This run uses the ASAP7 PDK with modified .lib files. The gates' delay, capacitance and power values were changed, so the results differ from those of the original ASAP7. The other PDK files (.lef, .gds, wire RC) are unchanged.

$ cat src/rtl/writeback_unit_if.sv
// Execution-result inputs and register-unit writeback outputs of writeback_unit.
// master = result producer / register-unit side, slave = writeback_unit.
interface writeback_unit_if #(
  parameter int addressSize  = 64,
  parameter int regWidth     = 5,
  parameter int fifoPtrWidth = 3
);
  logic                    ex1Enable_i;
  logic [regWidth-1:0]     ex1Address_i;
  logic [addressSize-1:0]  ex1Data_i;
  logic                    ex2Enable_i;
  logic [regWidth-1:0]     ex2Address_i;
  logic [addressSize-1:0]  ex2Data_i;
  logic                    stall_o;
  logic                    overflow_o;
  logic [fifoPtrWidth:0]   occupancy_o;
  logic                    reg1isWriteback_o;
  logic [regWidth-1:0]     reg1WritebackAddress_o;
  logic [addressSize-1:0]  reg1WritebackData_o;
  logic                    reg2isWriteback_o;
  logic [regWidth-1:0]     reg2WritebackAddress_o;
  logic [addressSize-1:0]  reg2WritebackData_o;

  modport master (
    output ex1Enable_i, ex1Address_i, ex1Data_i,
    output ex2Enable_i, ex2Address_i, ex2Data_i,
    input  stall_o, overflow_o, occupancy_o,
    input  reg1isWriteback_o, reg1WritebackAddress_o, reg1WritebackData_o,
    input  reg2isWriteback_o, reg2WritebackAddress_o, reg2WritebackData_o
  );

  modport slave (
    input  ex1Enable_i, ex1Address_i, ex1Data_i,
    input  ex2Enable_i, ex2Address_i, ex2Data_i,
    output stall_o, overflow_o, occupancy_o,
    output reg1isWriteback_o, reg1WritebackAddress_o, reg1WritebackData_o,
    output reg2isWriteback_o, reg2WritebackAddress_o, reg2WritebackData_o
  );
endinterface

$ cat src/rtl/writeback_unit.sv
// In-order result FIFO draining up to two writebacks per cycle; result visible one edge after push.
// Pushes beyond capacity are dropped (sticky overflow_o); stall_o warns upstream with two slots still free.
module writeback_unit #(
  parameter int addressSize  = 64,
  parameter int regWidth     = 5,
  parameter int fifoDepth    = 8,
  parameter int fifoPtrWidth = 3
) (
  input  logic             clock_i,
  input  logic             reset_i,
  writeback_unit_if.slave  wb
);
  localparam int CW = fifoPtrWidth + 1;
  typedef logic [fifoPtrWidth-1:0] ptr_t;
  typedef logic [CW-1:0]           cnt_t;

  logic [regWidth-1:0]    addr_mem [fifoDepth];
  logic [addressSize-1:0] data_mem [fifoDepth];

  ptr_t head_q, head_d, tail_q, tail_d, head_nxt, wr2_ptr;
  cnt_t count_q, count_d;
  logic overflow_q, overflow_d, stall_q, stall_d;
  logic wb1_vld_q, wb1_vld_d, wb2_vld_q, wb2_vld_d;
  logic [regWidth-1:0]    wb1_addr_q, wb1_addr_d, wb2_addr_q, wb2_addr_d;
  logic [addressSize-1:0] wb1_data_q, wb1_data_d, wb2_data_q, wb2_data_d;
  logic pop1, pop2, push1, push2;

  always_comb begin
    head_nxt = head_q + ptr_t'(1);
    pop1     = (count_q != '0);
    // Two writes to the same register never retire in the same cycle.
    pop2     = (count_q >= cnt_t'(2)) && (addr_mem[head_nxt] != addr_mem[head_q]);
    // Space is judged on the pre-pop count only.
    push1    = wb.ex1Enable_i && (count_q < cnt_t'(fifoDepth));
    push2    = wb.ex2Enable_i && ((count_q + cnt_t'(push1)) < cnt_t'(fifoDepth));
    wr2_ptr  = tail_q + ptr_t'(push1);

    head_d     = head_q + ptr_t'(pop1) + ptr_t'(pop2);
    tail_d     = tail_q + ptr_t'(push1) + ptr_t'(push2);
    count_d    = count_q + cnt_t'(push1) + cnt_t'(push2) - cnt_t'(pop1) - cnt_t'(pop2);
    overflow_d = overflow_q | (wb.ex1Enable_i & ~push1) | (wb.ex2Enable_i & ~push2);
    stall_d    = (count_d >= cnt_t'(fifoDepth - 1));

    wb1_vld_d  = pop1;
    wb1_addr_d = pop1 ? addr_mem[head_q] : wb1_addr_q;
    wb1_data_d = pop1 ? data_mem[head_q] : wb1_data_q;
    wb2_vld_d  = pop2;
    wb2_addr_d = pop2 ? addr_mem[head_nxt] : wb2_addr_q;
    wb2_data_d = pop2 ? data_mem[head_nxt] : wb2_data_q;
  end

  always_ff @(posedge clock_i) begin
    if (push1) begin
      addr_mem[tail_q] <= wb.ex1Address_i;
      data_mem[tail_q] <= wb.ex1Data_i;
    end
    if (push2) begin
      addr_mem[wr2_ptr] <= wb.ex2Address_i;
      data_mem[wr2_ptr] <= wb.ex2Data_i;
    end
  end

  always_ff @(posedge clock_i or negedge reset_i) begin
    if (!reset_i) begin
      head_q     <= '0;
      tail_q     <= '0;
      count_q    <= '0;
      overflow_q <= 1'b0;
      stall_q    <= 1'b0;
      wb1_vld_q  <= 1'b0;
      wb1_addr_q <= '0;
      wb1_data_q <= '0;
      wb2_vld_q  <= 1'b0;
      wb2_addr_q <= '0;
      wb2_data_q <= '0;
    end else begin
      head_q     <= head_d;
      tail_q     <= tail_d;
      count_q    <= count_d;
      overflow_q <= overflow_d;
      stall_q    <= stall_d;
      wb1_vld_q  <= wb1_vld_d;
      wb1_addr_q <= wb1_addr_d;
      wb1_data_q <= wb1_data_d;
      wb2_vld_q  <= wb2_vld_d;
      wb2_addr_q <= wb2_addr_d;
      wb2_data_q <= wb2_data_d;
    end
  end

  assign wb.stall_o                = stall_q;
  assign wb.overflow_o             = overflow_q;
  assign wb.occupancy_o            = count_q;
  assign wb.reg1isWriteback_o      = wb1_vld_q;
  assign wb.reg1WritebackAddress_o = wb1_addr_q;
  assign wb.reg1WritebackData_o    = wb1_data_q;
  assign wb.reg2isWriteback_o      = wb2_vld_q;
  assign wb.reg2WritebackAddress_o = wb2_addr_q;
  assign wb.reg2WritebackData_o    = wb2_data_q;
endmodule

$ cat src/flat_wrapper.sv
// flat-port wrapper written by rule: the top's interface ports become plain ports
module writeback_unit_flat 
#(
  parameter int addressSize  = 64,
  parameter int regWidth     = 5,
  parameter int fifoDepth    = 8,
  parameter int fifoPtrWidth = 3
)
  (clock_i, reset_i, wb_ex1Enable_i, wb_ex1Address_i, wb_ex1Data_i, wb_ex2Enable_i, wb_ex2Address_i, wb_ex2Data_i, wb_stall_o, wb_overflow_o, wb_occupancy_o, wb_reg1isWriteback_o, wb_reg1WritebackAddress_o, wb_reg1WritebackData_o, wb_reg2isWriteback_o, wb_reg2WritebackAddress_o, wb_reg2WritebackData_o);
  writeback_unit_if #(.addressSize(addressSize), .regWidth(regWidth), .fifoPtrWidth(fifoPtrWidth)) wb_i ();
  input  logic clock_i;
  input  logic reset_i;
  input wire logic [$bits(wb_i.ex1Enable_i)-1:0] wb_ex1Enable_i;
  input wire logic [$bits(wb_i.ex1Address_i)-1:0] wb_ex1Address_i;
  input wire logic [$bits(wb_i.ex1Data_i)-1:0] wb_ex1Data_i;
  input wire logic [$bits(wb_i.ex2Enable_i)-1:0] wb_ex2Enable_i;
  input wire logic [$bits(wb_i.ex2Address_i)-1:0] wb_ex2Address_i;
  input wire logic [$bits(wb_i.ex2Data_i)-1:0] wb_ex2Data_i;
  output wire logic [$bits(wb_i.stall_o)-1:0] wb_stall_o;
  output wire logic [$bits(wb_i.overflow_o)-1:0] wb_overflow_o;
  output wire logic [$bits(wb_i.occupancy_o)-1:0] wb_occupancy_o;
  output wire logic [$bits(wb_i.reg1isWriteback_o)-1:0] wb_reg1isWriteback_o;
  output wire logic [$bits(wb_i.reg1WritebackAddress_o)-1:0] wb_reg1WritebackAddress_o;
  output wire logic [$bits(wb_i.reg1WritebackData_o)-1:0] wb_reg1WritebackData_o;
  output wire logic [$bits(wb_i.reg2isWriteback_o)-1:0] wb_reg2isWriteback_o;
  output wire logic [$bits(wb_i.reg2WritebackAddress_o)-1:0] wb_reg2WritebackAddress_o;
  output wire logic [$bits(wb_i.reg2WritebackData_o)-1:0] wb_reg2WritebackData_o;
  assign wb_i.ex1Enable_i = wb_ex1Enable_i;
  assign wb_i.ex1Address_i = wb_ex1Address_i;
  assign wb_i.ex1Data_i = wb_ex1Data_i;
  assign wb_i.ex2Enable_i = wb_ex2Enable_i;
  assign wb_i.ex2Address_i = wb_ex2Address_i;
  assign wb_i.ex2Data_i = wb_ex2Data_i;
  assign wb_stall_o = wb_i.stall_o;
  assign wb_overflow_o = wb_i.overflow_o;
  assign wb_occupancy_o = wb_i.occupancy_o;
  assign wb_reg1isWriteback_o = wb_i.reg1isWriteback_o;
  assign wb_reg1WritebackAddress_o = wb_i.reg1WritebackAddress_o;
  assign wb_reg1WritebackData_o = wb_i.reg1WritebackData_o;
  assign wb_reg2isWriteback_o = wb_i.reg2isWriteback_o;
  assign wb_reg2WritebackAddress_o = wb_i.reg2WritebackAddress_o;
  assign wb_reg2WritebackData_o = wb_i.reg2WritebackData_o;
  writeback_unit #(.addressSize(addressSize), .regWidth(regWidth), .fifoDepth(fifoDepth), .fifoPtrWidth(fifoPtrWidth)) u_core (.clock_i(clock_i), .reset_i(reset_i), .wb(wb_i));
endmodule
$ cat config.mk
export PLATFORM = asap7
export DESIGN_NAME = writeback_unit_flat
export DESIGN_NICKNAME = d
export VERILOG_FILES = /design/src/rtl/writeback_unit_if.sv /design/src/rtl/writeback_unit.sv /design/src/flat_wrapper.sv
export SDC_FILE = /design/constraint.sdc
export NUM_CORES = 1
export LEC_CHECK = 0
export BUFFER_PORTS_ARGS = -buffer_cell BUFx3_ASAP7_75t_R
export CAP_MARGIN = 15
export CORE_MARGIN = 1
export CORE_UTILIZATION = 45
export CORNER = WC
export CTS_CLUSTER_SIZE = 30
export DETAILED_ROUTE_END_ITERATION = 10
export PLACE_DENSITY = 0.75
export SLEW_MARGIN = 20
export SYNTH_ARGS = -nofsm -noshare
export SYNTH_HDL_FRONTEND = slang
export SYNTH_SLANG_ARGS = --single-unit
export WC_NLDM_LIB_FILES = /design/modified/asap7sc7p5t_AO_RVT_SS_nldm_211120.lib /design/modified/asap7sc7p5t_INVBUF_RVT_SS_nldm_220122.lib /design/modified/asap7sc7p5t_OA_RVT_SS_nldm_211120.lib /design/modified/asap7sc7p5t_SIMPLE_RVT_SS_nldm_211120.lib /design/modified/asap7sc7p5t_SEQ_RVT_SS_nldm_220123.lib
$ cat constraint.sdc
# times in ps, capacitances in fF
create_clock -name clock_i -period 675 [get_ports clock_i]
set_input_delay 67.5 -clock clock_i [delete_from_list [all_inputs] [get_ports clock_i]]
set_output_delay 67.5 -clock clock_i [all_outputs]
set_load 1 [all_outputs]
$ cat asap7_excerpts/config.mk
# From asap7/config.mk (excerpt)
# A value set with ?= is a default, which the design's own settings replace.
export DONT_USE_CELLS          = *x1p*_ASAP7* *xp*_ASAP7*
export DONT_USE_CELLS          += SDF* ICG*
export IO_PLACER_H             ?= M4
export IO_PLACER_V             ?= M5
export PLACE_DENSITY ?= 0.60
export MIN_ROUTING_LAYER       ?= M2
export MIN_CLK_ROUTING_LAYER   ?= M4
export MAX_ROUTING_LAYER       ?= M7
$ cat asap7_excerpts/tech.lef
# From asap7/lef/asap7_tech_1x_201209.lef (excerpt)
LAYER M1
  TYPE ROUTING ;
  DIRECTION VERTICAL ;
  PITCH 0.036 ;
  WIDTH 0.018 ;
END M1
LAYER M2
  TYPE ROUTING ;
  DIRECTION HORIZONTAL ;
  WIDTH 0.018 ;
  PITCH 0.045 0.036 ;
END M2
LAYER M3
  TYPE ROUTING ;
  DIRECTION VERTICAL ;
  PITCH 0.036 ;
  WIDTH 0.018 ;
END M3
LAYER M4
  TYPE ROUTING ;
  DIRECTION HORIZONTAL ;
  PITCH 0.048 ;
  WIDTH 0.024 ;
END M4
LAYER M5
  TYPE ROUTING ;
  DIRECTION VERTICAL ;
  PITCH 0.048 ;
  WIDTH 0.024 ;
END M5
LAYER M6
  TYPE ROUTING ;
  DIRECTION HORIZONTAL ;
  PITCH 0.064 ;
  WIDTH 0.032 ;
END M6
LAYER M7
  TYPE ROUTING ;
  DIRECTION VERTICAL ;
  PITCH 0.064 ;
  WIDTH 0.032 ;
  TYPE ROUTING ;
  DIRECTION VERTICAL ;
END M7
# From asap7/lef/asap7sc7p5t_28_R_1x_220121a.lef (excerpt)
SITE asap7sc7p5t
  CLASS CORE ;
  SIZE 0.054 BY 0.270 ;
END asap7sc7p5t
$ cat asap7_excerpts/setRC.tcl
# From asap7/setRC.tcl (excerpt)
# Resistance in kohm and capacitance in fF, per um of wire. Final timing uses extracted values instead.
set_layer_rc -layer M2 -resistance 4.62311E-02 -capacitance 1.84542E-01
set_layer_rc -layer M3 -resistance 3.63251E-02 -capacitance 1.53955E-01
set_layer_rc -layer M4 -resistance 2.03083E-02 -capacitance 1.89434E-01
set_layer_rc -layer M5 -resistance 1.93005E-02 -capacitance 1.71593E-01
set_layer_rc -layer M6 -resistance 1.18619E-02 -capacitance 1.76146E-01
set_layer_rc -layer M7 -resistance 1.25311E-02 -capacitance 1.47030E-01
set_wire_rc -signal -resistance 3.23151E-02 -capacitance 1.73323E-01
set_wire_rc -clock -resistance 5.13971E-02 -capacitance 1.44549E-01
$ cat asap7_excerpts/modified/cells.lib
/* Modified .lib (not the original ASAP7 values) */
/* Excerpt of the modified library that the flow read. It holds, for a selection of cell families,
   the type with the most total area after synthesis (run 1). Some cells of the worst setup path
   after layout (run 1) are included. Delay tables are given for some arcs of that path, cut to the
   rows and columns near its slews and loads. Of an arc's conditions, only those that set its delay
   on the path are kept. Further tables are examples, with their first few index points only. Units
   and nominal conditions, the same in each file, are given once. Other cells, attributes and tables
   are omitted. */
/* /design/modified/asap7sc7p5t_AO_RVT_SS_nldm_211120.lib (modified) */
library (asap7sc7p5t_AO_RVT_SS_nldm_211120) {
  delay_model : table_lookup;
  capacitive_load_unit (1,ff);
  leakage_power_unit : "1pW";
  time_unit : "1ps";
  voltage_unit : "1V";
  input_threshold_pct_fall : 50;
  input_threshold_pct_rise : 50;
  nom_voltage : 0.63;
  output_threshold_pct_fall : 50;
  output_threshold_pct_rise : 50;
  slew_lower_threshold_pct_fall : 10;
  slew_lower_threshold_pct_rise : 10;
  slew_upper_threshold_pct_fall : 90;
  slew_upper_threshold_pct_rise : 90;
  lu_table_template (delay_template_7x7_x1) {
    variable_1 : input_net_transition;
    variable_2 : total_output_net_capacitance;
  }
  power_lut_template (power_template_7x7_x1) {
    variable_1 : input_transition_time;
    variable_2 : total_output_net_capacitance;
  }
  cell (AO221x1_ASAP7_75t_R) {
    area : 0.1458;
    leakage_power () {
      value : 1071.33;
    }
    pin (Y) {
      direction : output;
      function : "(A1 * A2) + (B1 * B2) + (C)";
      max_capacitance : 46.08;
      timing () {
        related_pin : "B1";
        timing_sense : positive_unate;
        timing_type : combinational;
        when : "(A1 * !A2 * B2 * !C)";
        cell_fall (delay_template_7x7_x1) {
          index_1 ("20, 40, 80");
          index_2 ("0.72, 1.44, 2.88, 5.76");
          values ( \
            "72.4867, 81.401, 96.0161, 121.126", \
            "81.2388, 90.149, 104.909, 129.971", \
            "96.2371, 105.404, 120.42, 145.654" \
          );
        }
      }
      internal_power () {
        related_pin : "C";
        when : "(!A1 * !A2 * !B1 * !B2)";
        rise_power (power_template_7x7_x1) {
          index_1 ("5, 10");
          index_2 ("0.72, 1.44");
          values ( \
            "0.122199, 0.126416", \
            "0.120259, 0.12458" \
          );
        }
      }
    }
    pin (A1) {
      direction : input;
      capacitance : 0.441527;
    }
    pin (A2) {
      direction : input;
      capacitance : 0.408715;
    }
    pin (B1) {
      direction : input;
      capacitance : 0.488493;
    }
    pin (B2) {
      direction : input;
      capacitance : 0.455572;
    }
    pin (C) {
      direction : input;
      capacitance : 0.452374;
    }
  }
}
/* /design/modified/asap7sc7p5t_INVBUF_RVT_SS_nldm_220122.lib (modified) */
library (asap7sc7p5t_INVBUF_RVT_SS_nldm_211120) {
  lu_table_template (delay_template_7x7_x1) {
    variable_1 : input_net_transition;
    variable_2 : total_output_net_capacitance;
  }
  cell (BUFx2_ASAP7_75t_R) {
    area : 0.0729;
    leakage_power () {
      value : 905.232;
    }
    pin (Y) {
      direction : output;
      function : "A";
      max_capacitance : 92.16;
    }
    pin (A) {
      direction : input;
      capacitance : 0.450785;
    }
  }
  cell (BUFx6f_ASAP7_75t_R) {
    area : 0.1458;
    pin (Y) {
      direction : output;
      function : "A";
      max_capacitance : 184.32;
      timing () {
        related_pin : "A";
        timing_sense : positive_unate;
        timing_type : combinational;
        cell_fall (delay_template_7x7_x1) {
          index_1 ("10, 20, 40");
          index_2 ("2.88, 5.76");
          values ( \
            "24.5653, 27.7838", \
            "27.944, 31.2267", \
            "34.6181, 37.9233" \
          );
        }
      }
    }
    pin (A) {
      direction : input;
      capacitance : 0.996124;
    }
  }
  cell (INVx11_ASAP7_75t_R) {
    area : 0.18954;
    pin (Y) {
      direction : output;
      function : "!A";
      max_capacitance : 368.64;
      timing () {
        related_pin : "A";
        timing_sense : negative_unate;
        timing_type : combinational;
        cell_rise (delay_template_7x7_x1) {
          index_1 ("10, 20");
          index_2 ("5.76, 11.52");
          values ( \
            "13.9629, 18.7888", \
            "18.1458, 23.6693" \
          );
        }
      }
    }
    pin (A) {
      direction : input;
      capacitance : 5.21949;
    }
  }
  cell (INVx1_ASAP7_75t_R) {
    area : 0.04374;
    leakage_power () {
      value : 311.15;
    }
    pin (Y) {
      direction : output;
      function : "!A";
      max_capacitance : 46.08;
    }
    pin (A) {
      direction : input;
      capacitance : 0.515102;
    }
  }
}
/* /design/modified/asap7sc7p5t_OA_RVT_SS_nldm_211120.lib (modified) */
library (asap7sc7p5t_OA_RVT_SS_nldm_211120) {
  lu_table_template (delay_template_7x7_x1) {
    variable_1 : input_net_transition;
    variable_2 : total_output_net_capacitance;
  }
  cell (OA211x2_ASAP7_75t_R) {
    area : 0.11664;
    leakage_power () {
      value : 987.677;
    }
    pin (Y) {
      direction : output;
      function : "(A1 * B * C) + (A2 * B * C)";
      max_capacitance : 92.16;
      timing () {
        related_pin : "B";
        timing_sense : positive_unate;
        timing_type : combinational;
        when : "(A1 * A2 * C)";
        cell_fall (delay_template_7x7_x1) {
          index_1 ("20, 40, 80");
          index_2 ("1.44, 2.88, 5.76");
          values ( \
            "67.9344, 75.2772, 86.8022", \
            "76.2232, 83.561, 95.1417", \
            "94.1607, 101.305, 112.825" \
          );
        }
      }
    }
    pin (A1) {
      direction : input;
      capacitance : 0.339388;
    }
    pin (A2) {
      direction : input;
      capacitance : 0.361052;
    }
    pin (B) {
      direction : input;
      capacitance : 0.273706;
    }
    pin (C) {
      direction : input;
      capacitance : 0.281367;
    }
  }
}
/* /design/modified/asap7sc7p5t_SIMPLE_RVT_SS_nldm_211120.lib (modified) */
library (asap7sc7p5t_SIMPLE_RVT_SS_nldm_211120) {
  lu_table_template (delay_template_7x7_x1) {
    variable_1 : input_net_transition;
    variable_2 : total_output_net_capacitance;
  }
  power_lut_template (power_template_7x7_x1) {
    variable_1 : input_transition_time;
    variable_2 : total_output_net_capacitance;
  }
  cell (AND2x2_ASAP7_75t_R) {
    area : 0.08748;
    leakage_power () {
      value : 1151.81;
    }
    pin (Y) {
      direction : output;
      function : "(A * B)";
      max_capacitance : 92.16;
    }
    pin (A) {
      direction : input;
      capacitance : 0.357997;
    }
    pin (B) {
      direction : input;
      capacitance : 0.39231;
    }
  }
  cell (AND4x2_ASAP7_75t_R) {
    area : 0.11664;
    pin (Y) {
      direction : output;
      function : "(A * B * C * D)";
      max_capacitance : 92.16;
      timing () {
        related_pin : "D";
        timing_sense : positive_unate;
        timing_type : combinational;
        cell_fall (delay_template_7x7_x1) {
          index_1 ("40, 80, 160");
          index_2 ("1.44, 2.88, 5.76");
          values ( \
            "49.7346, 55.3656, 65.097", \
            "63.9686, 69.9267, 79.9046", \
            "82.2825, 88.7947, 99.3053" \
          );
        }
      }
    }
    pin (A) {
      direction : input;
      capacitance : 0.441534;
    }
    pin (B) {
      direction : input;
      capacitance : 0.408116;
    }
    pin (C) {
      direction : input;
      capacitance : 0.405213;
    }
    pin (D) {
      direction : input;
      capacitance : 0.419351;
    }
  }
  cell (MAJx2_ASAP7_75t_R) {
    area : 0.13122;
    leakage_power () {
      value : 1802.74;
    }
    pin (Y) {
      direction : output;
      function : "(A * B) + (A * C) + (B * C)";
      max_capacitance : 92.16;
      timing () {
        related_pin : "A";
        timing_sense : positive_unate;
        timing_type : combinational;
        cell_rise (delay_template_7x7_x1) {
          index_1 ("5, 10");
          index_2 ("1.44, 2.88, 5.76");
          values ( \
            "38.052, 45.1194, 57.3581", \
            "39.8825, 46.9302, 59.1838" \
          );
        }
      }
    }
    pin (A) {
      direction : input;
      capacitance : 0.628144;
    }
    pin (B) {
      direction : input;
      capacitance : 1.18224;
    }
    pin (C) {
      direction : input;
      capacitance : 0.997362;
    }
  }
  cell (NAND2x1_ASAP7_75t_R) {
    area : 0.08748;
    leakage_power () {
      value : 948.507;
    }
    pin (Y) {
      direction : output;
      function : "(!A) + (!B)";
      max_capacitance : 46.08;
    }
    pin (A) {
      direction : input;
      capacitance : 0.776915;
    }
    pin (B) {
      direction : input;
      capacitance : 0.776533;
    }
  }
  cell (NAND2x2_ASAP7_75t_R) {
    area : 0.1458;
    pin (Y) {
      direction : output;
      function : "(!A) + (!B)";
      max_capacitance : 92.16;
      timing () {
        related_pin : "A";
        timing_sense : negative_unate;
        timing_type : combinational;
        cell_fall (delay_template_7x7_x1) {
          index_1 ("10, 20, 40");
          index_2 ("1.44, 2.88, 5.76");
          values ( \
            "20.8595, 26.5349, 37.684", \
            "25.3629, 31.4205, 42.6178", \
            "31.6535, 38.9744, 51.7085" \
          );
        }
      }
    }
    pin (A) {
      direction : input;
      capacitance : 1.50462;
    }
    pin (B) {
      direction : input;
      capacitance : 1.6052;
    }
  }
  cell (NOR2x1_ASAP7_75t_R) {
    area : 0.08748;
    leakage_power () {
      value : 1054.97;
    }
    pin (Y) {
      direction : output;
      function : "(!A * !B)";
      max_capacitance : 46.08;
      timing () {
        related_pin : "A";
        timing_sense : negative_unate;
        timing_type : combinational;
        cell_rise (delay_template_7x7_x1) {
          index_1 ("5, 10, 20");
          index_2 ("0.72, 1.44, 2.88");
          values ( \
            "15.7575, 21.0121, 31.4067", \
            "17.6018, 22.8954, 33.3326", \
            "20.7945, 26.1276, 36.6284" \
          );
        }
      }
      internal_power () {
        related_pin : "B";
        rise_power (power_template_7x7_x1) {
          index_1 ("5, 10, 20");
          index_2 ("0.72, 1.44, 2.88");
          values ( \
            "0.300826, 0.305204, 0.307608", \
            "0.29276, 0.298012, 0.302405", \
            "0.286254, 0.290526, 0.297084" \
          );
        }
      }
    }
    pin (A) {
      direction : input;
      capacitance : 0.902597;
    }
    pin (B) {
      direction : input;
      capacitance : 0.917428;
    }
  }
  cell (OR3x1_ASAP7_75t_R) {
    area : 0.08748;
    leakage_power () {
      value : 516.748;
    }
    pin (Y) {
      direction : output;
      function : "(A) + (B) + (C)";
      max_capacitance : 46.08;
      timing () {
        related_pin : "A";
        timing_sense : positive_unate;
        timing_type : combinational;
        cell_fall (delay_template_7x7_x1) {
          index_1 ("10, 20, 40");
          index_2 ("0.72, 1.44");
          values ( \
            "63.1597, 71.6702", \
            "66.5691, 75.0776", \
            "75.1064, 83.5621" \
          );
        }
      }
    }
    pin (A) {
      direction : input;
      capacitance : 0.58213;
    }
    pin (B) {
      direction : input;
      capacitance : 0.541557;
    }
    pin (C) {
      direction : input;
      capacitance : 0.542109;
    }
  }
  cell (TIEHIx1_ASAP7_75t_R) {
    area : 0.04374;
    leakage_power () {
      value : 0.981812;
    }
    pin (H) {
      direction : output;
      function : "1";
    }
  }
  cell (XNOR2x2_ASAP7_75t_R) {
    area : 0.16038;
    leakage_power () {
      value : 2886.36;
    }
    pin (Y) {
      direction : output;
      function : "(A * B) + (!A * !B)";
      max_capacitance : 92.16;
      timing () {
        related_pin : "A";
        timing_sense : positive_unate;
        timing_type : combinational;
        when : "B";
        cell_rise (delay_template_7x7_x1) {
          index_1 ("5, 10, 20");
          index_2 ("1.44, 2.88");
          values ( \
            "38.0266, 45.0444", \
            "39.6047, 46.625", \
            "42.7151, 49.7225" \
          );
        }
      }
    }
    pin (A) {
      direction : input;
      capacitance : 0.748819;
    }
    pin (B) {
      direction : input;
      capacitance : 0.712797;
    }
  }
}
/* /design/modified/asap7sc7p5t_SEQ_RVT_SS_nldm_220123.lib (modified) */
library (asap7sc7p5t_SEQ_RVT_SS_nldm_220123) {
  lu_table_template (delay_template_7x7) {
    variable_1 : input_net_transition;
    variable_2 : total_output_net_capacitance;
  }
  power_lut_template (passive_power_template_7x1) {
    variable_1 : input_transition_time;
  }
  cell (DFFASRHQNx1_ASAP7_75t_R) {
    area : 0.37908;
    pin (QN) {
      direction : output;
      function : "IQN";
      max_capacitance : 46.08;
      timing () {
        related_pin : "CLK";
        timing_sense : non_unate;
        timing_type : rising_edge;
        cell_rise (delay_template_7x7) {
          index_1 ("20, 40, 80");
          index_2 ("1.44, 2.88");
          values ( \
            "95.3634, 109.787", \
            "102.77, 117.191", \
            "114.432, 128.856" \
          );
        }
      }
    }
    pin (CLK) {
      direction : input;
      capacitance : 0.442662;
    }
    pin (D) {
      direction : input;
      capacitance : 0.538367;
    }
    pin (RESETN) {
      direction : input;
      capacitance : 0.718106;
    }
    pin (SETN) {
      direction : input;
      capacitance : 1.04694;
    }
    ff (IQN,IQNN) {
      clear : "!SETN";
      clocked_on : "CLK";
      next_state : "!D";
      preset : "!RESETN";
    }
  }
  cell (DFFHQNx1_ASAP7_75t_R) {
    area : 0.2916;
    leakage_power () {
      value : 2550.07;
    }
    pin (QN) {
      direction : output;
      function : "IQN";
      max_capacitance : 46.08;
    }
    pin (CLK) {
      direction : input;
      capacitance : 0.455571;
      internal_power () {
        when : "(!D * !QN)";
        fall_power (passive_power_template_7x1) {
          index_1 ("5, 10");
          values ( \
            "0.812344, 0.808558" \
          );
        }
      }
    }
    pin (D) {
      direction : input;
      capacitance : 0.535221;
    }
    ff (IQN,IQNN) {
      clocked_on : "CLK";
      next_state : "!D";
    }
  }
}
Results with the modified .lib:
# After elaboration in Yosys (flattened, before gate mapping)
# Memory sizes are Yosys's and may differ from the RTL's. A register that Yosys moved wholly into a read port is not among the register bits.
# Cells that the tools add are included.
[word_totals] n_memories=2 ff_bits=24 elab_cells=41 in_bits=142 ram_bits=552 output_inout_bits=146
[memory_table] name="u_core.data_mem" depth=8 width=64 read_ports=2 rd_ports_with_merged_regs=2 wr=2 line_no="writeback_unit.sv:18" text="logic [addressSize-1:0] data_mem [fifoDepth];"
[memory_table] name="u_core.addr_mem" depth=8 width=5 read_ports=2 rd_ports_with_merged_regs=0 wr=2 line_no="writeback_unit.sv:17" text="logic [regWidth-1:0] addr_mem [fifoDepth];"
[op_classes] n_eq_ne=1 mux=4 magnitude_cmp=4 addsub=9 bitwise_logic=6 n_reduce_logical=6
[ops] operator="$add 3x1->3" count=4
[ops] operator="$add 4x1->4" count=2
[ops] operator="$lt 4x4->1 const B" count=2
[ops] operator="$sub 4x1->4" count=2
[ops] operator="$ne 5x5->1" count=1
[ops] operator="$ge 4x2->1 const B" count=1
[ops] operator="$ge 4x3->1 const B" count=1
[ops] operator="$mux 1" count=4
[ops] operator="$reduce_bool 4->1" count=1
[ops] operator="$add 3x1->3 const B" count=1
[ops] operator="$logic_and 1x1->1" count=3
[ops] operator="$and 1x1->1" count=2
[ops] operator="$logic_not 1->1" count=2
[ops] operator="$not 1->1" count=2
[ops] operator="$or 1x1->1" count=2

# Longest topological paths before layout
# Gate-level depths: netlist (run 1).
[logic_depth] ltp_word=9 depth_mapped=14 mapped_depth_nobuf=9

# Least setup slack after synthesis (run 1)
# OpenSTA, ideal clock, no wires.
[synth_timing] path_kind="register -> register" from="reg u_core.head_q[0]" to="reg u_core.wb2_data_q[14] (netlist: u_core.wb.reg2WritebackData_o[14]) (read register of u_core.data_mem)" t_arrival_ps=728.5 path_stages_with_launch=13 slack_ps=-93.2 n_path_buf=4 synth_period_minus_slack_ps=768.2 setup_time_ps=39.7 required_ps=635.3 cell_sequence="DFFASRHQNx1 BUFx6f BUFx4f NOR2x1 AOI22x1 NAND3x1 AO221x1 AND4x2 AO31x2 BUFx3 BUFx3 AND2x2 AO31x2"
[synth_via] elab_chain_len=4
[synth_lines] item="start: declaration" line_no="writeback_unit.sv:20" text="ptr_t head_q, head_d, tail_q, tail_d, head_nxt, wr2_ptr;"
[synth_lines] item="start signal: assignment" line_no="writeback_unit.sv:65" text="head_q <= '0;"
[synth_lines] item="start signal: assignment" line_no="writeback_unit.sv:77" text="head_q <= head_d;"
[synth_lines] item="$add 3x1->3" line_no="writeback_unit.sv:29" text="head_nxt = head_q + ptr_t'(1);"
[synth_lines] item="$mem_v2 8x5"
[synth_lines] item="$ne 5x5->1" line_no="writeback_unit.sv:32" text="pop2 = (count_q >= cnt_t'(2)) && (addr_mem[head_nxt] != addr_mem[head_q]);"
[synth_lines] item="$logic_and 1x1->1" line_no="writeback_unit.sv:32"
[synth_lines] item="end: declaration" line_no="writeback_unit.sv:25" text="logic [addressSize-1:0] wb1_data_q, wb1_data_d, wb2_data_q, wb2_data_d;"
# Parallel ways exist; a longest one is shown, timed or not.
# A chain may end at the register's enable or synchronous reset.

# Worst setup path in the final report (run 1)
[layout_timing] from="reg u_core.head_q[1]" to="reg u_core.wb2_addr_q[3] (netlist: u_core.wb.reg2WritebackAddress_o[3]) (read register of u_core.addr_mem)"
[layout_via] elab_chain_len=4
[layout_lines] item="$add 3x1->3" line_no="writeback_unit.sv:29"
[layout_lines] item="$mem_v2 8x5 *"
[layout_lines] item="$ne 5x5->1" line_no="writeback_unit.sv:32"
[layout_lines] item="$logic_and 1x1->1" line_no="writeback_unit.sv:32"
[layout_lines] item="end: declaration" line_no="writeback_unit.sv:24" text="logic [regWidth-1:0] wb1_addr_q, wb1_addr_d, wb2_addr_q, wb2_addr_d;"
# Every way passes the cells marked *; elsewhere a longest branch is shown, timed or not.

# Use of the excerpt's cells after synthesis (run 1)
[synth_cell_usage] cell_type="DFFHQNx1" count=552 total_area_um2=160.963
[synth_cell_usage] cell_type="AO221x1" count=560 total_area_um2=81.648
[synth_cell_usage] cell_type="DFFASRHQNx1" count=152 total_area_um2=57.620
[synth_cell_usage] cell_type="NOR2x1" count=573 total_area_um2=50.126
[synth_cell_usage] cell_type="OA211x2" count=365 total_area_um2=42.574
[synth_cell_usage] cell_type="BUFx2" count=398 total_area_um2=29.014
[synth_cell_usage] cell_type="NAND2x1" count=289 total_area_um2=25.282
[synth_cell_usage] cell_type="INVx1" count=382 total_area_um2=16.709
[synth_cell_usage] cell_type="OR3x1" count=185 total_area_um2=16.184
[synth_cell_usage] cell_type="AND2x2" count=133 total_area_um2=11.635
[synth_cell_usage] cell_type="XNOR2x2" count=11 total_area_um2=1.764
[synth_cell_usage] cell_type="BUFx6f" count=4 total_area_um2=0.583
[synth_cell_usage] cell_type="NAND2x2" count=1 total_area_um2=0.146
[synth_cell_usage] cell_type="MAJx2" count=1 total_area_um2=0.131
[synth_cell_usage] cell_type="AND4x2" count=1 total_area_um2=0.117
[synth_cell_usage] cell_type="TIEHIx1" count=1 total_area_um2=0.044
[synth_cell_usage] cell_type="types not in the excerpt (30)" count=618 total_area_um2=63.263
[synth_cell_usage] cell_type="all cells" count=4226 total_area_um2=557.802

# Cell delays on the worst setup path of the routed design (run 1)
# Extracted parasitics: loads include the wires, and delays are computed at the effective capacitance, not at the whole load.
[layout_path_start] path_kind="register -> register" launch_clock_arrival_ps=138.6
[layout_path_arcs] cell_type="DFFASRHQNx1" pins="CLK to QN" edges="rise to rise" input_wire_delay_ps=0.0 input_slew_ps=21.6 fanout=2 load_cap_fF=1.88 arc_delay_ps=100.3 out_arrival_ps=238.9
[layout_path_arcs] cell_type="BUFx10" pins="A to Y" edges="rise to rise" input_wire_delay_ps=0.1 input_slew_ps=51.7 fanout=6 load_cap_fF=7.39 arc_delay_ps=43.8 out_arrival_ps=282.8
[layout_path_arcs] cell_type="BUFx12f" pins="A to Y" edges="rise to rise" input_wire_delay_ps=0.5 input_slew_ps=20.7 fanout=5 load_cap_fF=5.93 arc_delay_ps=25.7 out_arrival_ps=309.0
[layout_path_arcs] cell_type="BUFx6f" pins="A to Y" edges="rise to rise" input_wire_delay_ps=0.3 input_slew_ps=14.1 fanout=1 load_cap_fF=2.03 arc_delay_ps=22.0 out_arrival_ps=331.4
[layout_path_arcs] cell_type="NAND2x2" pins="A to Y" edges="rise to fall" input_wire_delay_ps=0.3 input_slew_ps=10.9 fanout=1 load_cap_fF=0.46 arc_delay_ps=17.4 out_arrival_ps=349.1
[layout_path_arcs] cell_type="OA211x2" pins="B to Y" edges="fall to fall" input_wire_delay_ps=0.0 input_slew_ps=31.6 fanout=2 load_cap_fF=1.28 arc_delay_ps=71.9 out_arrival_ps=421.1
[layout_path_arcs] cell_type="OR3x1" pins="A to Y" edges="fall to fall" input_wire_delay_ps=0.1 input_slew_ps=27.3 fanout=2 load_cap_fF=1.18 arc_delay_ps=75.1 out_arrival_ps=496.2
[layout_path_arcs] cell_type="AO221x1" pins="B1 to Y" edges="fall to fall" input_wire_delay_ps=0.1 input_slew_ps=36.0 fanout=3 load_cap_fF=2.27 arc_delay_ps=96.8 out_arrival_ps=593.1
[layout_path_arcs] cell_type="AND4x2" pins="D to Y" edges="fall to fall" input_wire_delay_ps=0.3 input_slew_ps=57.1 fanout=2 load_cap_fF=1.87 arc_delay_ps=57.5 out_arrival_ps=650.9
[layout_path_arcs] cell_type="AO31x2" pins="A3 to Y" edges="fall to fall" input_wire_delay_ps=0.1 input_slew_ps=21.6 fanout=3 load_cap_fF=2.46 arc_delay_ps=60.7 out_arrival_ps=711.7
[layout_path_arcs] cell_type="BUFx6f" pins="A to Y" edges="fall to fall" input_wire_delay_ps=0.1 input_slew_ps=33.3 fanout=4 load_cap_fF=5.61 arc_delay_ps=35.0 out_arrival_ps=746.9
[layout_path_arcs] cell_type="BUFx12f" pins="A to Y" edges="fall to fall" input_wire_delay_ps=1.5 input_slew_ps=17.7 fanout=4 load_cap_fF=11.91 arc_delay_ps=29.6 out_arrival_ps=778.0
[layout_path_arcs] cell_type="BUFx6f" pins="A to Y" edges="fall to fall" input_wire_delay_ps=2.7 input_slew_ps=20.8 fanout=1 load_cap_fF=5.32 arc_delay_ps=30.8 out_arrival_ps=811.5
[layout_path_arcs] cell_type="INVx11" pins="A to Y" edges="fall to rise" input_wire_delay_ps=0.4 input_slew_ps=16.2 fanout=6 load_cap_fF=11.24 arc_delay_ps=20.9 out_arrival_ps=832.8
[layout_path_arcs] cell_type="AND3x1" pins="C to Y" edges="rise to rise" input_wire_delay_ps=2.1 input_slew_ps=28.5 fanout=1 load_cap_fF=0.66 arc_delay_ps=48.2 out_arrival_ps=883.0
[layout_path_arcs] cell_type="AO21x1" pins="B to Y" edges="rise to rise" input_wire_delay_ps=0.1 input_slew_ps=25.6 fanout=1 load_cap_fF=0.63 arc_delay_ps=42.1 out_arrival_ps=925.2
[layout_path_end] t_arrival_ps=925.2 required_ps=783.1 slack_ps=-142.1

Results with the modified .lib:
==> results of run 1 <==
## through the flow
stage	util	cells	worst slack, ps	hold slack, ps	power [W]
after floorplan	-	4377	-82.7	37.3	0.00824
after global placement	0.482	4816	-117	87.3	0.00905
after detailed placement	0.482	4816	-128	87.3	0.00910
after CTS	0.510	5078	-121	2.67	0.0101
after global routing	0.515	5108	-155	9.83	0.0106
final	0.515	5108	-142	16.6	0.0103
## cells by family after synthesis
family | share of synthesized area
flops | 0.392
compound gates | 0.303
buf+inv | 0.0864
fa+ha+maj | 0.000235
other cells | 0.0000784
xor+xnor | 0.00437
simple gates | 0.214
## per-layer routing
layer / global-route usage / up-vias / part of all wire
M1: - / 16000 / -
M2: 0.333 / 24800 / 0.31
M3: 0.284 / 4900 / 0.47
M4: 0.0411 / 526 / 0.18
M5: 0.0300 / 11 / 0.034
M6: 0 / 4 / 0.00046
M7: 0.000717 / - / 0.00086
## flip-flops by register name (all words and copies together) (netlist names), 3 cells and up
register,count
u_core.tail_q,3
u_core.wb.reg1WritebackAddress_o,5
u_core.wb.reg2WritebackData_o,64
u_core.wb.reg1WritebackData_o,64
u_core.head_q,3
u_core.data_mem,512
u_core.addr_mem,40
u_core.wb.occupancy_o,4
u_core.wb.reg2WritebackAddress_o,5
## path summary, 6_finish.rpt
kind / from / to / slack (ps) / cells after the start
worst min register to register: u_core.wb.reg1WritebackData_o[15] / u_core.wb.reg1WritebackData_o[15] / 88 / 1
min in group asynchronous: reset_i / u_core.wb.occupancy_o[2] / 22 / 5
worst min-delay path: wb_ex1Data_i[33] / u_core.data_mem[5][33] / 17 / 3
worst max-delay path: u_core.head_q[1] / u_core.wb.reg2WritebackAddress_o[3] / -142 / 15
worst max register to register: u_core.head_q[1] / u_core.wb.reg2WritebackAddress_o[3] / -142 / 15
max in group asynchronous: reset_i / u_core.wb.reg1WritebackData_o[9] / 569 / 5
## repair_timing
item,4_1_cts,5_1_grt
setup buffers,15,17
cloned,5,12
hold endpoints to repair,604,3
setup endpoints to repair,369,528
hold buffers,157,1
pin swaps,43,39
## power by group
group / switching (W) / total, W / internal [W] / leakage [nW]
combinational: 0.00192 / 0.00555 / 0.00362 / 2430
clock: 0.000364 / 0.000940 / 0.000577 / 176
sequential: 0.000359 / 0.00385 / 0.00349 / 1670
## final cells by class
| type | count | area, um^2 |
|---|---|---|
| clock buffers | 65 | 16.1 |
| clock inverters | 20 | 2.55 |
| fillers | 5928 | 598 |
| inverters | 385 | 17.2 |
| multi-input cells | 2719 | 293 |
| flip-flops and latches | 704 | 219 |
| well taps | 326 | 9.51 |
| tie cells | 152 | 6.65 |
| repair buffers | 736 | 72.2 |
| repair inverters | 1 | 0.190 |
## critical path: cells and delay by family (launching register included)
kind,cells,cell delay (ps)
and+or+nand+nor,4,198
AOI/OAI and AO/OA,4,272
buffers and inverters,7,208
DFF,1,100
## cells in the mapped netlist, types with 3 or more instances
master / n / area [um^2]
INVx2: 3 / 0.175
NOR2x1: 573 / 50.1
AOI211x1: 15 / 2.62
OR2x2: 61 / 5.34
OAI21x1: 57 / 6.65
DFFHQNx1: 552 / 161
AO221x1: 560 / 81.6
OA22x2: 21 / 3.06
BUFx3: 11 / 0.962
OR3x1: 185 / 16.2
BUFx2: 398 / 29.0
AO21x1: 242 / 21.2
DFFASRHQNx1: 152 / 57.6
BUFx6f: 4 / 0.583
OA211x2: 365 / 42.6
AND3x1: 71 / 6.21
NAND2x1: 289 / 25.3
AO31x2: 7 / 1.63
AND2x2: 133 / 11.6
OA31x2: 3 / 0.656
AOI22x1: 5 / 0.729
AND4x1: 26 / 2.65
XNOR2x2: 11 / 1.76
AOI21x1: 15 / 1.75
INVx1: 382 / 16.7
OR4x1: 7 / 0.714
OA21x2: 52 / 5.31
==> results.sh, run 1 <==
export IMPL_outcome="finished with violations"
export IMPL_violations="setup timing"
export IMPL_synth_main_ff_cell="DFFHQNx1"
export IMPL_ys_seq_elements=704
export IMPL_async_flop_share=0.216
export IMPL_diodes=0
export IMPL_critPathMostFrequentCell="BUFx6f"
export IMPL_min_period_over_period=1.21
export IMPL_wl_per_cell_um=3.40
export IMPL_place_hpwl_um=10100
export IMPL_max_vdd_ir_drop_v=0.00628
export IMPL_core_um2=1230
export IMPL_hold_class="in -> reg"
export IMPL_mostFrequentLayoutCell="NOR2x1"
export IMPL_path_cells="BUFx10, BUFx12f, BUFx6f, NAND2x2, OA211x2, OR3x1, AO221x1, AND4x2, AO31x2, BUFx6f, BUFx12f, BUFx6f, INVx11, AND3x1, AO21x1"
export IMPL_wl_m2_um=5420
export IMPL_drt_initial_drc_count=2269
export IMPL_io_buffers=287
export IMPL_gp_congestion=0.585
export IMPL_worst_skew_pair_late_latency_ps=143
export IMPL_arrival_ps=925
export IMPL_start_util=0.452
export IMPL_cts_num_sinks=704
export IMPL_ys_warnings_count=1
export IMPL_dr_wl_m4_um=3130
export IMPL_place_area_um2=594
export IMPL_dieArea_um2=1380
export IMPL_grt_pass1_vias=39400
export IMPL_wl_um=17400
export IMPL_gr_total_overflow=0
export IMPL_die_width_um=37.2
export IMPL_cts_root_buf="BUFx8"
export IMPL_grt_use_total=0.141
export IMPL_crit_required_ps=783
export IMPL_vias=46300
export IMPL_final_setup_skew_ps=15.4
export IMPL_drt_pre_antenna_iters=5
export IMPL_drc=0
export IMPL_fmax_mhz=1220
export IMPL_crit_type="reg -> reg"
export IMPL_rows=130
export IMPL_cp_start_kind="flop"
export IMPL_p_per_area_nw_per_um2=16300
export IMPL_cts_tree="built"
export IMPL_fin_crit_ps=817
export IMPL_syn_area_um2=558
export IMPL_avgSynthCellArea_um2=0.132
export IMPL_report_final_slew_viol_count=0
export IMPL_area_growth_pct=14.0
export IMPL_final_cell_mix="NOR2x1 (571), AO221x1 (560), DFFHQNx1 (552)"
export IMPL_ant_nets=0
export IMPL_setup_ws_ps=-142
export IMPL_worstSetupEndpointType="flop"
export IMPL_numCtsBuffers=46
export IMPL_p_leak_nw=4280
export IMPL_io_pins=288
export IMPL_grt_pass1_wl_um=24300
export IMPL_path_max_fanout=6
export IMPL_grt_max_degree=104
export IMPL_die_h_um=37.2
export IMPL_htreeDepth=2
export IMPL_clk_path_buf_depth=3
export IMPL_tightest_slew_ps=241
export IMPL_synthCells=4226
export IMPL_setup_viol=78
export IMPL_viasPerCell=9.06
export IMPL_critical_path_max_stage_delay_ps=100
export IMPL_tns_ps=-9350
export IMPL_synth_distinct_cells=46
export IMPL_rsz0062_at_grt="yes"
export IMPL_wl_m3_um=8190
export IMPL_relSlewSlack=0.248
export IMPL_final_area_um2=636
export IMPL_seq_area_frac_synth=0.392
export IMPL_crit_path_top_delay_cell="DFFASRHQNx1"
export IMPL_clk_pin_slew_worst_paths_ps=26
export IMPL_cap_viol_max_count=0
export IMPL_final_nets=4887
export IMPL_drive_gt1_frac=0.314
export IMPL_hold_violations=0
(Power assumes the default switching activity.)
==> run 2: changes to the inputs <==
Settings changed: PLACE_DENSITY 0.75 to not set, PLACE_DENSITY_LB_ADDON set to 0.2.
Results with the modified .lib:
==> run 2 against run 1 <==
Clock power is 3.1% higher. Clock skew is 0.36 ps lower. Critical path depth is 3 lower. Register-to-register slack better by 12 ps. The flow still finishes with violations (setup timing). Maximum frequency is 1.5% higher. Sequential share of layout area is 0.56 points lower. Flip-flop and latch count stayed put.
==> results.sh, run 2 (synthesis gave the netlist of run 1 again) <==
export IMPL_fin_crit_ps=805
export IMPL_seqPwrFrac=0.366
export IMPL_grt_pass1_wl_um=25100
export IMPL_final_area_um2=646
export IMPL_viasPerCell=9.07
export IMPL_area_growth_pct=15.8
export IMPL_final_cell_mix="AO221x1 (560), NOR2x1 (559), DFFHQNx1 (552)"
export IMPL_start_util=0.452
export IMPL_cp_start_kind="flop"
export IMPL_outcome="finished with violations"
export IMPL_wl_per_cell_um=3.51
export IMPL_tns_ps=-8461
export IMPL_gr_total_overflow=0
export IMPL_hold_class="in -> async"
export IMPL_worstSetupEndpointType="flop"
export IMPL_grt_use_total=0.148
export IMPL_rrSetupSlack_ps=-130
export IMPL_max_vdd_ir_drop_v=0.00504
export IMPL_place_area_um2=597
export IMPL_violations="setup timing"
export IMPL_rows=130
export IMPL_die_width_um=37.2
export IMPL_min_period_over_period=1.19
export IMPL_p_per_area_nw_per_um2=16300
export IMPL_clkPwrFrac=0.092
export IMPL_power_switching_w=0.00269
export IMPL_dieArea_um2=1380
export IMPL_largest_reg_flops=512
export IMPL_wl_um=18000
export IMPL_drive_gt1_frac=0.324
export IMPL_worstSetupStartpoint="u_core.head_q[1]"
export IMPL_crit_required_ps=781
export IMPL_clk_path_buf_depth=3
export IMPL_die_h_um=37.2
export IMPL_reg2reg_from="u_core.head_q[1]"
export IMPL_setup_ws_ps=-130
export IMPL_mostFrequentLayoutCell="AO221x1"
export IMPL_crit_type="reg -> reg"
export IMPL_regMostFlops="u_core.data_mem"
export IMPL_dr_wl_m4_um=2790
export IMPL_wl_m2_um=6210
export IMPL_ant_nets=0
export IMPL_p_leak_nw=4450
export IMPL_netSwitchingFraction=0.256
export IMPL_io_buffers=287
export IMPL_final_cells=5140
export IMPL_final_setup_skew_ps=15.0
export IMPL_arrival_ps=911
export IMPL_io_pins=288
export IMPL_power_frac_comb=0.542
export IMPL_rsz0062_at_grt="yes"
export IMPL_drt_pre_antenna_iters=5
export IMPL_report_final_slew_viol_count=0
export IMPL_setup_viol=87
export IMPL_clk_pin_slew_worst_paths_ps=22
export IMPL_cts_tree="built"
export IMPL_dp_cells=4830
export IMPL_hold_violations=0
export IMPL_worst_skew_pair_late_latency_ps=144
export IMPL_cts_root_buf="BUFx8"
export IMPL_vias=46600
export IMPL_path_max_fanout=7
export IMPL_p_int_w=0.00784
export IMPL_p_total_w=0.0105
export IMPL_numCtsBuffers=48
export IMPL_diodes=0
export IMPL_grt_pass1_vias=38800
export IMPL_relSlewSlack=0.0833
export IMPL_tightest_slew_ps=293
export IMPL_gp_congestion=0.594
export IMPL_core_um2=1230
export IMPL_drc=0
export IMPL_post_route_util=0.524
export IMPL_place_hpwl_um=10200
export IMPL_fmax_mhz=1240
export IMPL_grt_max_degree=103
export IMPL_cts_num_sinks=704
export IMPL_final_nets=4916
export IMPL_drt_initial_drc_count=2028
export IMPL_cap_viol_max_count=0
export IMPL_htreeDepth=2
export IMPL_n_fill_cell=6291
export IMPL_wl_m3_um=8560
run 2: final timing paths:
| path | cells past startpoint | end |
|---|---|---|
| worst max-delay path | 12 | u_core.wb.stall_o |
| worst min-delay path | 4 | u_core.wb.reg1WritebackData_o[61] |
| worst max register to register | 12 | u_core.wb.stall_o |
| worst min register to register | 1 | u_core.wb.reg1WritebackData_o[9] |
| max in group asynchronous | 4 | u_core.wb.reg1WritebackData_o[37] |
| min in group clock_i | 3 | u_core.data_mem[6][56] |
run 2: worst max-delay path, stage by stage (launching register included):
cell and delay (ps):
DFFASRHQNx1 98, BUFx3 43, BUFx6f 33, AND2x2 41
AO211x2 56, OA211x2 65, AO21x1 70, XOR2x2 79
AO31x2 66, BUFx3 37, AND4x1 60, AO211x2 66
AO31x2 54
run 2: power by group through the flow:
stage          registers [W]  logic (W)  clock network (W)
3_5_place_dp         0.00390    0.00524                  0
5_1_grt              0.00389    0.00589            0.00100
2_1_floorplan        0.00386    0.00438                  0
6_report             0.00386    0.00571           0.000969
4_1_cts              0.00385    0.00546           0.000970
3_3_place_gp         0.00390    0.00521                  0
run 2: repair_timing:
action | CTS | global route
gates cloned | 6 | 13
setup buffers | 17 | 21
endpoints found under the setup margin | 452 | 419
hold buffers | 164 | 0
hold endpoints to repair | 614 | 0
pin swaps | 31 | 55
run 2: per-layer routing:
| layer | share of wire | GRT usage | vias up |
|---|---|---|---|
| M1 | - | - | 16100 |
| M2 | 0.34 | 0.360 | 25600 |
| M3 | 0.47 | 0.299 | 4506 |
| M4 | 0.15 | 0.0364 | 436 |
| M5 | 0.027 | 0.0229 | 2 |
| M6 | 0 | 0 | 0 |
| M7 | 0 | 0 | - |
run 2: layout make-up:
class | instances | area, um^2 | share of cell area
inverter | 385 | 17.5 | 0.0270
sequential | 704 | 219 | 0.338
clock inverter | 26 | 2.97 | 0.00460
timing repair inverter | 2 | 0.423 | 0.000654
tap | 326 | 9.51 | 0.0147
multi-input combinational | 2719 | 295 | 0.457
timing repair buffer | 762 | 78.7 | 0.122
clock buffer | 64 | 16.4 | 0.0253
tie | 152 | 6.65 | 0.0103
run 2: per-stage QoR:
step	worst slack (ps)	hold WS [ps]
after global routing	-141	2.77
after floorplan	-82.7	37.3
final	-130	5.33
after CTS	-122	4.15
after global placement	-125	87.7
after detailed placement	-135	88.3
==> run 3: changes to the inputs <==
Settings changed: SETUP_SLACK_MARGIN set to 40.0.
Results with the modified .lib:
==> run 3 against run 2 <==
The flow still finishes with violations (setup timing). Flip-flop and latch count stayed put. Global-route usage is 0.21 points higher. Die area unchanged. Wire length up 6.3%. Clock skew up 3.0 ps. Cell area rose by 5.8%. Critical endpoint unchanged. Largest power group unchanged.
==> results.sh, run 3 (synthesis gave the netlist of run 1 again) <==
export IMPL_rows=130
export IMPL_p_per_area_nw_per_um2=16400
export IMPL_min_period_over_period=1.20
export IMPL_fin_hold_ws_ps=18.3
export IMPL_die_width_um=37.2
export IMPL_drt_initial_drc_count=2157
export IMPL_violations="setup timing"
export IMPL_path_cells="BUFx3, BUFx12f, BUFx12f, OR2x2, OAI21x1, AO32x1, OR4x1, BUFx3, AO21x1, NAND3x1, OA31x2, OR4x1, AO31x2"
export IMPL_numCtsBuffers=46
export IMPL_wl_per_cell_um=3.67
export IMPL_tightest_slew_ps=259
export IMPL_setup_viol=117
export IMPL_crit_type="reg -> reg"
export IMPL_cap_viol_max_count=0
export IMPL_rr_worst_depth=13
export IMPL_core_um2=1230
export IMPL_grt_pass1_vias=39100
export IMPL_mostFrequentLayoutCell="AO221x1"
export IMPL_regMostFlops="u_core.data_mem"
export IMPL_fmax_mhz=1230
export IMPL_max_vdd_ir_drop_v=0.00673
export IMPL_diodes=0
export IMPL_multiInputGateArea_um2=309
export IMPL_path_max_fanout=6
export IMPL_drc=0
export IMPL_grt_use_total=0.150
export IMPL_start_util=0.452
export IMPL_gr_total_overflow=0
export IMPL_cp_start_kind="flop"
export IMPL_critPathBufInv=4
export IMPL_fin_crit_ps=812
export IMPL_clk_pin_slew_worst_paths_ps=22
export IMPL_p_leak_nw=4970
export IMPL_path_delay_family="compound AO/OA/AOI/OAI gates"
export IMPL_place_hpwl_um=9900
export IMPL_area_growth_pct=22.6
export IMPL_vias=48000
export IMPL_cts_root_buf="BUFx8"
export IMPL_worstSetupEndpointType="flop"
export IMPL_rsz0062_at_grt="yes"
export IMPL_n_fill_cell=6198
export IMPL_final_seq_area_um2=219
export IMPL_ant_nets=0
export IMPL_grt_pass1_wl_um=25400
export IMPL_grt_max_degree=123
export IMPL_final_nets=5002
export IMPL_final_setup_skew_ps=18.0
export IMPL_crit_required_ps=773
export IMPL_dieArea_um2=1380
export IMPL_hold_violations=0
export IMPL_cts_num_sinks=704
export IMPL_clk_path_buf_depth=3
export IMPL_io_buffers=287
export IMPL_htreeDepth=2
export IMPL_die_h_um=37.2
export IMPL_wl_um=19200
export IMPL_final_cell_mix="AO221x1 (560), DFFHQNx1 (552), BUFx3 (457)"
export IMPL_critical_path_max_stage_delay_ps=105
export IMPL_report_final_slew_viol_count=0
export IMPL_io_pins=288
export IMPL_p_total_w=0.0112
export IMPL_rrSetupSlack_ps=-137
export IMPL_relSlewSlack=0.190
export IMPL_viasPerCell=9.19
export IMPL_setup_ws_ps=-137
export IMPL_cts_tree="built"
export IMPL_reg2reg_from="u_core.head_q[1]"
export IMPL_gp_congestion=0.583
export IMPL_rr_endpoint="u_core.wb.stall_o"
export IMPL_outcome="finished with violations"
export IMPL_arrival_ps=910
export IMPL_hold_class="in -> async"
export IMPL_worst_skew_pair_late_latency_ps=145
export IMPL_largest_reg_flops=512
export IMPL_drive_gt1_frac=0.380
export IMPL_crit_path_top_delay_cell="OR4x1"
export IMPL_drt_pre_antenna_iters=7
-- run 3: changes by cell type in the layout (fill, tap and decap cells not counted), moves of 4 or more --
cell	delta
AND3x2	-7
AND3x4	+7
BUFx12f	+63
BUFx16f	+14
BUFx2	-18
BUFx24	+4
BUFx3	+14
BUFx4f	-5
BUFx6f	+7
BUFx8	+12
NOR2x1	-218
NOR2x2	+218
OR2x6	+4
-- run 3: worst max-delay path by stage --
stage | from | end | slack, ps | cells past startpoint
floorplan | u_core.head_q[1] | u_core.wb.stall_o | -83 | 12
global placement | u_core.head_q[1] | u_core.wb.stall_o | -126 | 12
detailed placement | u_core.head_q[1] | u_core.wb.stall_o | -131 | 12
CTS | u_core.head_q[0] | u_core.wb.occupancy_o[1] | -125 | 12
global route | u_core.head_q[1] | u_core.wb.stall_o | -154 | 13
finish | u_core.head_q[1] | u_core.wb.stall_o | -137 | 13
-- run 3: routing by layer --
layer  GRT usage  vias up  wire [um]
M1             -    16300          -
M3         0.307     4828       9230
M7       0.00187        -         26
M4        0.0373      474       2940
M2         0.360    26500       6480
M6      0.000178        4          2
M5        0.0210        4        498
-- run 3: what timing repair did --
action,CTS,global route
setup endpoints to repair,666,637
resized for setup,221,424
pin swaps,70,90
setup buffers,36,77
endpoints found under the hold margin,593,0
hold buffers,143,0
cloned,22,56
-- run 3: final cells by class --
type,count,share of cell area
clock inverter,20,0.00296
clock buffer,65,0.0235
tap,326,0.0139
multi-input combinational,2720,0.452
sequential,704,0.320
inverter,385,0.0252
timing repair buffer,851,0.153
tie,152,0.00972
-- run 3: tightest hold or removal path, cell delays in order --
cell and delay, ps:
BUFx2 18, BUFx2 22, BUFx2 22, BUFx8 33, BUFx2 39
-- run 3: power by group --
part	internal (W)	switching [W]	total, W
sequential	0.00349	0.000413	0.00391
combinational	0.00424	0.00210	0.00634
clock	0.000578	0.000367	0.000945
-- run 3: metrics by stage --
step           setup slack, ps  area (um^2)  setup TNS (ps)  utilization  instances
3_5_place_dp              -131          596           -8487        0.483       4799
2_1_floorplan            -82.7          572           -3467            -       4377
3_3_place_gp              -126          596           -7933        0.483       4799
6_report                  -137          684           -8953        0.554       5223
4_1_cts                   -125          643           -8089        0.521       5085
5_1_grt                   -154          684          -10827        0.554       5223
